<file path="config.mk">
export PLATFORM = asap7
export DESIGN_NAME = elevator_ctrl
export DESIGN_NICKNAME = d
export VERILOG_FILES = /design/src/rtl/elevator_ctrl.sv
export SDC_FILE = /design/constraint.sdc
export NUM_CORES = 1
export LEC_CHECK = 0
export ABC_AREA = 1
export BUFFER_PORTS_ARGS = -buffer_cell BUFx4_ASAP7_75t_R
export CAP_MARGIN = 10
export CORE_MARGIN = 1
export CORE_UTILIZATION = 50
export CORNER = TC
export DETAILED_ROUTE_END_ITERATION = 12
export PLACE_DENSITY = 0.71
export SLEW_MARGIN = 20
export SYNTH_ARGS = -nofsm -noshare
export SYNTH_HDL_FRONTEND = slang
export SYNTH_SLANG_ARGS = --single-unit
</file>
<file path="constraint.sdc">
# times in ps, capacitances in fF
create_clock -name i_clk -period 400 [get_ports i_clk]
set_input_delay 40 -clock i_clk [delete_from_list [all_inputs] [get_ports i_clk]]
set_output_delay 40 -clock i_clk [all_outputs]
set_load 2 [all_outputs]
</file>
<file path="src/rtl/elevator_ctrl.sv">
// elevator_ctrl: single-car, 8-floor elevator controller.
// Floor requests are queued in arrival order; the car steps one floor per
// clock toward the oldest outstanding request and pops it on arrival.
module elevator_ctrl #(
  parameter int QUEUE_DEPTH = 8
) (
  input  logic       i_clk,
  input  logic       i_rst,
  input  logic       i_button_pressed,
  input  logic [2:0] i_button_value,
  output logic [2:0] o_floor
);

  localparam int PW = $clog2(QUEUE_DEPTH);
  localparam int CW = $clog2(QUEUE_DEPTH + 1);
  localparam logic [PW-1:0] LAST_PTR = PW'(QUEUE_DEPTH - 1);
  localparam logic [CW-1:0] DEPTH_C  = CW'(QUEUE_DEPTH);

  typedef enum logic [1:0] {
    IDLE,
    MOVING_UP,
    MOVING_DOWN
  } state_e;

  logic [2:0]    mem_q [QUEUE_DEPTH];
  logic [2:0]    mem_d [QUEUE_DEPTH];
  logic [PW-1:0] rd_ptr_q, rd_ptr_d;
  logic [PW-1:0] wr_ptr_q, wr_ptr_d;
  logic [CW-1:0] count_q, count_d;
  logic [2:0]    floor_q, floor_d;

  state_e     state;
  logic       pop;
  logic       push;
  logic       empty;
  logic       full;
  logic [2:0] head;
  logic [2:0] second;

  function automatic logic [PW-1:0] next_ptr(input logic [PW-1:0] p);
    return (p == LAST_PTR) ? '0 : p + PW'(1);
  endfunction

  assign empty  = (count_q == '0);
  assign full   = (count_q == DEPTH_C);
  assign head   = mem_q[rd_ptr_q];
  assign second = mem_q[next_ptr(rd_ptr_q)];

  // Motion decode from queue contents before this edge's enqueue; on arrival
  // the head is popped and the direction comes from the entry behind it.
  always_comb begin
    state = IDLE;
    pop   = 1'b0;
    if (!empty) begin
      if (floor_q != head) begin
        state = (head > floor_q) ? MOVING_UP : MOVING_DOWN;
      end else begin
        pop = 1'b1;
        if ((count_q > CW'(1)) && (second != floor_q)) begin
          state = (second > floor_q) ? MOVING_UP : MOVING_DOWN;
        end
      end
    end
  end

  // Next floor, queue pointers, occupancy and storage.
  always_comb begin
    floor_d  = floor_q;
    mem_d    = mem_q;
    rd_ptr_d = rd_ptr_q;
    wr_ptr_d = wr_ptr_q;
    count_d  = count_q;
    push     = i_button_pressed && (!full || pop);

    unique case (state)
      MOVING_UP:   floor_d = floor_q + 3'd1;
      MOVING_DOWN: floor_d = floor_q - 3'd1;
      default:     floor_d = floor_q;
    endcase

    if (push) begin
      mem_d[wr_ptr_q] = i_button_value;
      wr_ptr_d        = next_ptr(wr_ptr_q);
    end
    if (pop) begin
      rd_ptr_d = next_ptr(rd_ptr_q);
    end

    unique case ({push, pop})
      2'b10:   count_d = count_q + CW'(1);
      2'b01:   count_d = count_q - CW'(1);
      default: count_d = count_q;
    endcase
  end

  // State registers with asynchronous reset.
  always_ff @(posedge i_clk or posedge i_rst) begin
    if (i_rst) begin
      floor_q  <= '0;
      rd_ptr_q <= '0;
      wr_ptr_q <= '0;
      count_q  <= '0;
      for (int unsigned i = 0; i < QUEUE_DEPTH; i++) begin
        mem_q[i] <= '0;
      end
    end else begin
      floor_q  <= floor_d;
      rd_ptr_q <= rd_ptr_d;
      wr_ptr_q <= wr_ptr_d;
      count_q  <= count_d;
      mem_q    <= mem_d;
    end
  end

  // Floor output straight from its register.
  always_comb begin
    o_floor = floor_q;
  end

endmodule

</file>
==> results of run 1 <==
==> final timing paths <==
| path | from | depth (start not counted) | endpoint | slack (ps) |
|---|---|---|---|---|
| hold / removal | i_button_value[1] | 2 | mem_q[13]$_DFFE_PP0P_ | 9 |
| setup reg to reg | rd_ptr_q[0]$_DFFE_PP0P_ | 15 | mem_q[10]$_DFFE_PP0P_ | -10 |
| hold reg to reg | count_q[3]$_DFFE_PP0P_ | 1 | count_q[3]$_DFFE_PP0P_ | 68 |
| max in group asynchronous | i_rst | 3 | mem_q[4]$_DFFE_PP0P_ | 338 |
| min in group asynchronous | i_rst | 3 | count_q[0]$_DFFE_PP0P_ | 23 |
| setup / recovery | rd_ptr_q[0]$_DFFE_PP0P_ | 15 | mem_q[10]$_DFFE_PP0P_ | -10 |
==> metal layers <==
| layer | GRT usage (%) | wire [um] | vias up | part of all wire (%) |
|---|---|---|---|---|
| M1 | - | - | 1647 | - |
| M2 | 22.8 | 437 | 2296 | 38 |
| M7 | 0 | 0 | - | 0 |
| M4 | 1.23 | 94 | 19 | 8.1 |
| M3 | 20.4 | 621 | 210 | 53 |
| M5 | 1.19 | 11 | 0 | 0.94 |
| M6 | 0 | 0 | 0 | 0 |
==> kinds of logic after synthesis <==
kind of cell | count (synthesis)
buffers and inverters | 79
flip-flops | 37
other | 1
AO/OA/AOI/OAI | 112
AND/OR/NAND/NOR | 214
XOR/XNOR | 12
==> critical path, stage by stage (launching register included) <==
cell	delay, ps
DFFASRHQNx1	77
BUFx10	36
BUFx12f	22
NOR2x2	15
INVx2	9
AOI21x1	13
OAI21x1	21
NAND3x1	25
AOI21x1	23
NAND2x2	20
AOI21x1	19
BUFx6f	27
NAND2x2	24
INVx3	17
AO21x1	26
NAND2x1	12
==> state kept, by name, indices dropped and copies added, names as in the netlist <==
signal	count
wr_ptr_q	3
mem_q	24
count_q	4
o_floor	3
rd_ptr_q	3
==> final cells by class <==
| cell class | count | area, um^2 | area share, % |
|---|---|---|---|
| Clock buffer | 7 | 0.714 | 1.06 |
| Sequential cell | 37 | 14.0 | 20.9 |
| Timing Repair Buffer | 86 | 8.70 | 13.0 |
| Tie cell | 37 | 1.62 | 2.41 |
| Multi-Input combinational cell | 338 | 36.8 | 54.7 |
| Tap cell | 76 | 2.22 | 3.30 |
| Timing Repair inverter | 1 | 0.0583 | 0.0868 |
| Clock inverter | 1 | 0.117 | 0.174 |
| Inverter | 63 | 3.00 | 4.47 |
==> placed cells by master, fill, tap and decap left out, drive strengths merged, types with 20 or more instances in the layout <==
cell	count
DFFASRHQN	37
NAND3	20
AOI21	46
INV	65
OAI21	37
NOR2	71
AO21	25
BUF	93
TIEHI	37
NAND2	76
==> metrics by stage <==
stage          hold WS, ps  setup TNS [ps]
3_3_place_gp          69.5           -45.6
6_report              8.69           -95.5
3_5_place_dp          70.7            -135
2_1_floorplan         50.7               0
4_1_cts               8.05           -73.6
5_1_grt               4.63            -411
==> repair_timing <==
item                       4_1_cts  5_1_grt
pin swaps                       12       36
gates cloned                     2        1
setup endpoints to repair       21       33
gates resized for setup         14       13
setup buffers                   13       10
hold endpoints to repair         0        0
==> impl_metrics.toml, run 1 <==
[clocking]
cts_tree = "built"
cts_buffers = 5
clkSinkCount = 37
clk_latency_ps = 55
htree_levels = 2
clk_pin_slew_worst_paths_ps = 38
clock_path_buffers = 2
cts_root_buffer = "BUFx2"
cts_hold_buf = 0

[finish]
postLayoutCoreUtil_pct = 62.9
final_cells = 646
area_delta_synth_final_pct = 22.4
layout.nets = 575
design_area_um2 = 67.2
n_antenna_cell = 0
drive_gt1_share_pct = 25.6
fillCellCount = 613

[route]
viasPerCell = 6.46
first_iter_violations = 60
vias = 4172
first_pass_iters = 4
antenna_left = 0
wl_per_cell_um = 1.80
drc = 0
totalWireLength_mm = 1.17

[critical_path]
path_max_fanout = 8
worstSetupPathType = "reg2reg"
required_ps = 438
cp-start-kind = "register"
critPathArrivalTime_ps = 448
cp-end-kind = "register"

[place]
hpwl_um = 927
place_area_um2 = 62.9
preCtsSetupSlack_ps = -13.9
globalplace.congestion = 0.559
place_inst = 614
port_buffers = 8

[logic_synthesis]
async_flop_share_pct = 100
avgSynthCellArea_um2 = 0.121
synth_comb_area_leader = "simple AND/OR/NAND/NOR gates"
ys_types = 30
synthTopCellsByArea = "DFFASRHQNx1 26%, NAND2x1 11%, NOR2x1 11%"
synth.cell_area_um2 = 54.9
synth_compound_area_share_pct = 22.5
yosys_register_bits = 37
synth_ff_type = "DFFASRHQNx1"
ys_warn_count = 1
synthAdderAreaFrac_pct = 0
synth-simple-area-share_pct = 39.5
yosys.area_share.xor_xnor_pct = 3.50
synth_top_area_cell = "DFFASRHQNx1"
yosysSeqAreaShare_pct = 25.5
yosysMostFrequentCell = "NAND2x1"
synth_commonest_cells = "72 x NAND2x1, 69 x NOR2x1, 57 x INVx1, 46 x AOI21x1"
synth_top_area_share_pct = 25.5
syn_inst = 455

[status]
status = "finished, violations left"
violations = "negative setup slack"

[floorplanning]
rows = 38
fp.dieArea_um2 = 156
core_area_um2 = 107
initial_core_util_pct = 51.4
die_y_um = 12.5
ios = 9
die_x_um = 12.5

[sta]
fin_ws_ps = -10.3
slew_headroom_pct = 62.9
worst_pin_slew_ps = 119
fmax_ghz = 2.44
rsz0062_at_grt = "yes"
finalCritPeriodShare_pct = 103
hold_viol = 0
finalSetupViolations = 13
period_needed_ps = 410
finClkSkew_ps = 5.22
drv_slew = 0

[min_path]
hp-class = "in2reg"

[global_routing]
grt_pass1_wl_mm = 1.85
grt-ovfl-total = 0
grt_usage_pct = 9.47
first_global_vias = 3819
grt_max_degree = 38

[job]
drv_cap = 0
Power of run 1 is left out: the tool's default activity adds up to more than one toggle a clock period on the data nets, which glitch-free logic cannot reach.
==> run 2, diff against run 1 <==
Settings changed: SETUP_SLACK_MARGIN set to 10.0.
==> run 2 against run 1 <==
The run still ends with negative setup slack unresolved. First-iteration DRC count is 10% higher. Design area is 2.8% higher. Maximum frequency is 2.6% higher. Die area stayed put. Register-to-register slack better by 10 ps. Via count is 1.0% higher. Worst hold slack worse by 1.1 ps.
==> impl_metrics.toml, run 2 (synthesized netlist as in run 1, its figures left out) <==
[status]
status = "finished, violations left"
violations = "negative setup slack"

[sta]
fin_ws_ps = -0.111
worst_pin_slew_ps = 119
drv_slew = 0
finClkSkew_ps = 5.61
setup-tns-final_ps = -0.111
finalCritPeriodShare_pct = 100
rsz0062_at_grt = "yes"
slew_headroom_pct = 62.7
holdWs_ps = 7.57
period_needed_ps = 400
finalSetupViolations = 1
hold_viol = 0
fmax_ghz = 2.50

[route]
first_pass_iters = 2
totalWireLength_mm = 1.20
vias = 4215
viasPerCell = 6.42
antenna_left = 0
first_iter_violations = 66
wl_per_cell_um = 1.82
drc = 0

[finish]
regMostFlops = "mem_q"
largestRegisters = "mem_q (24), count_q (4)"
n_antenna_cell = 0
area_delta_synth_final_pct = 25.8
final_cells = 657
final_common_cell = "BUFx3"
layout_common_cells = "70 x BUFx3, 67 x NAND2x1, 58 x NOR2x1"
layout.nets = 586
largest_reg_flops = 24
drive_gt1_share_pct = 28.4

[critical_path]
slowest_delay_ps = 68
critPathArrivalTime_ps = 439
path_common_cell = "AOI21x1"
cp-end-kind = "register"
r2r_slack_ps = -0.1
slowest_stage = "DFFASRHQNx1"
reg2reg_depth = 16
cp-start-kind = "register"
crit_buf_inv = 6
path_cells = "BUFx3 -> BUFx6f -> NOR2x2 -> INVx2 -> AOI21x1 -> OAI21x1 -> AOI21x1 -> INVx1 -> AOI21x1 -> NAND2x2 -> AOI21x1 -> BUFx6f -> NAND2x2 -> BUFx6f -> OR3x1 -> NAND2x1"
worstSetupPathType = "reg2reg"
cp.depth = 16
cp_top_family = "buffers and inverters"
required_ps = 439
path_max_fanout = 6

[job]
drv_cap = 0

[floorplanning]
die_x_um = 12.5
fp.dieArea_um2 = 156
ios = 9
rows = 38
initial_core_util_pct = 51.4
core_area_um2 = 107
die_y_um = 12.5

[clocking]
cts_root_buffer = "BUFx2"
clk_pin_slew_worst_paths_ps = 38
cts_hold_buf = 0
htree_levels = 2
clkSinkCount = 37
clock_path_buffers = 2
cts_tree = "built"
clk_latency_ps = 56
cts_buffers = 5

[place]
globalplace.congestion = 0.565
place_inst = 607
hpwl_um = 888
port_buffers = 8
preCtsSetupSlack_ps = -10.3

[global_routing]
grt-ovfl-total = 0
first_global_vias = 3912
grt_usage_pct = 9.81
grt_pass1_wl_mm = 1.91
grt_max_degree = 38

[min_path]
hp-class = "in2reg"
whs_path_depth = 2
-- run 2: cell type report --
cell class | count | area (um^2)
clock inverters | 1 | 0.117
flip-flops and latches | 37 | 14.0
tie cells | 37 | 1.62
well taps | 76 | 2.22
repair buffers | 96 | 10.1
repair inverters | 2 | 0.117
clock buffers | 7 | 0.714
inverters | 63 | 3.12
fillers | 552 | 37.8
multi-input cells | 338 | 37.0
-- run 2: what timing repair did --
item,4_1_cts,5_1_grt
gates resized for setup,33,9
pin swaps,29,26
setup buffers,24,13
cloned,4,1
endpoints found under the setup margin,30,32
-- run 2: final timing paths --
check | startpoint | endpoint
hold reg to reg | count_q[3]$_DFFE_PP0P_ | count_q[3]$_DFFE_PP0P_
min in group asynchronous | i_rst | count_q[1]$_DFFE_PP0P_
setup reg to reg | rd_ptr_q[0]$_DFFE_PP0P_ | mem_q[10]$_DFFE_PP0P_
setup / recovery | rd_ptr_q[0]$_DFFE_PP0P_ | mem_q[10]$_DFFE_PP0P_
hold / removal | i_button_value[1] | mem_q[13]$_DFFE_PP0P_
max in group asynchronous | i_rst | mem_q[2]$_DFFE_PP0P_
-- run 2: metal layers --
layer | vias to the layer above | track usage [%] | wire, um
M3 | 212 | 21.0 | 640
M6 | 0 | 0 | 0
M2 | 2316 | 23.4 | 442
M4 | 18 | 1.31 | 102
M1 | 1669 | - | -
M7 | - | 0 | 0
M5 | 0 | 1.73 | 14
-- run 2: through the flow --
step / util, % / area, um^2
finish: 64.6 / 69.1
floorplan: - / 56.6
CTS: 63.1 / 67.5
global route: 64.6 / 69.1
detailed placement: 58.5 / 62.6
global placement: 58.5 / 62.6
Power of run 2 is left out for the same reason.
==> run 3, diff against run 2 <==
Settings changed: CORE_MARGIN 1 to 3.
==> run 3 against run 2 <==
The flow still finishes with violations (negative setup slack). Setup slack lost 7.1 ps. Maximum frequency shrank 1.8%. Non-clock buffer count grew 8. Clock skew grew 0.19 ps. Worst hold slack gained 3.4 ps. Register-to-register slack lost 7 ps. Via count grew 2.1%. Utilization grew 1.6 points. Design area shrank 0.19%. Global-route usage shrank 4.3 points. Sequential share of layout area is essentially flat. Critical path type unchanged. Highest routed layer unchanged.
==> impl_metrics.toml, run 3 (synthesized netlist as in run 1, its figures left out) <==
[status]
status = "finished, violations left"
violations = "negative setup slack"

[floorplanning]
die_y_um = 16.5
initial_core_util_pct = 52.8
ios = 9
fp.dieArea_um2 = 272
rows = 37
die_x_um = 16.5
core_area_um2 = 104

[finish]
largest_reg_flops = 24
drive_gt1_share_pct = 28.4
largestRegisters = "mem_q (24), count_q (4)"
area_delta_synth_final_pct = 25.5
final_common_cell = "BUFx3"
layout.nets = 594
n_antenna_cell = 0
regMostFlops = "mem_q"
design_area_um2 = 68.9
layout_common_cells = "79 x BUFx3, 68 x NAND2x1, 61 x NOR2x1"

[critical_path]
required_ps = 438
cp-end-kind = "register"
path_max_fanout = 7
critPathArrivalTime_ps = 445
worstSetupPathType = "reg2reg"
cp-start-kind = "register"

[min_path]
hp-class = "in2reg"

[place]
port_buffers = 8
globalplace.congestion = 0.592
hpwl_um = 938
place_area_um2 = 64.3

[sta]
period_needed_ps = 407
finClkSkew_ps = 5.80
slew_headroom_pct = 62.9
fin_ws_ps = -7.26
fmax_ghz = 2.46
worst_pin_slew_ps = 119
drv_slew = 0
hold_viol = 0
finalCritPeriodShare_pct = 102
rsz0062_at_grt = "yes"
finalSetupViolations = 12

[global_routing]
grt_max_degree = 38
grt-ovfl-total = 0
first_global_vias = 3934
grt_pass1_wl_mm = 1.95
grt_usage_pct = 5.52

[clocking]
cts_tree = "built"
clk_latency_ps = 55
cts_root_buffer = "BUFx2"
cts_buffers = 5
clk_pin_slew_worst_paths_ps = 35
clock_path_buffers = 2
htree_levels = 2
clkSinkCount = 37

[route]
first_iter_violations = 76
wl_per_cell_um = 1.84
drc = 0
antenna_left = 0
totalWireLength_mm = 1.22
viasPerCell = 6.50
vias = 4305
first_pass_iters = 4

[job]
drv_cap = 0
[run 3: layer usage]
layer,global-route usage [%],vias to the layer above,wire length [um]
M1,-,1685,-
M2,12.8,2360,452
M3,11.3,241,606
M4,1.40,19,138
M5,1.04,0,17
M6,0,0,0
M7,0,-,0
[run 3: timing repair]
action                                  CTS  global route
endpoints found under the setup margin   32            34
resized for setup                        26             9
setup buffers                            23             3
hold buffers                              0             0
pin swaps                                37            24
gates cloned                              2             1
[run 3: worst max-delay path: stages (launching register included)]
cell	delay, ps
DFFASRHQNx1	72
BUFx10	35
BUFx12f	22
BUFx12f	19
NAND2x2	25
BUFx3	27
OAI21x1	11
OAI21x1	24
AOI21x1	15
NOR2x1	22
AOI21x1	22
OAI21x1	32
AOI21x1	22
XOR2x2	37
[run 3: final cells by class]
type	instances	area [um^2]
clock inverters	1	0.102
inverters	63	3.08
flip-flops and latches	37	14.0
well taps	74	2.16
repair inverters	2	0.117
clock buffers	6	0.437
fillers	519	35.2
repair buffers	104	10.7
tie cells	37	1.62
multi-input cells	338	36.7
[run 3: metrics by stage]
step                utilization (%)  setup slack [ps]  hold WS [ps]  setup TNS [ps]  cells
floorplan                         -              10.3          50.7               0    491
global placement               61.7             -11.1          69.6            -104    627
detailed placement             61.7             -15.1          71.5            -153    627
CTS                            65.6              2.49          8.39               0    658
global route                   66.2             -19.5          6.31            -308    662
finish                         66.2             -7.26          11.0           -29.9    662
[run 3: path summary, 6_finish.rpt]
path | start | end | slack (ps) | cells past startpoint
setup / recovery | rd_ptr_q[0]$_DFFE_PP0P_ | o_floor[0]$_DFFE_PP0P_ | -7 | 13
hold / removal | i_button_value[1] | mem_q[13]$_DFFE_PP0P_ | 11 | 2
setup reg to reg | rd_ptr_q[0]$_DFFE_PP0P_ | o_floor[0]$_DFFE_PP0P_ | -7 | 13
hold reg to reg | count_q[3]$_DFFE_PP0P_ | count_q[3]$_DFFE_PP0P_ | 69 | 1
max in group asynchronous | i_rst | mem_q[3]$_DFFE_PP0P_ | 338 | 3
min in group asynchronous | i_rst | count_q[2]$_DFFE_PP0P_ | 23 | 3
Power of run 3 is left out for the same reason.
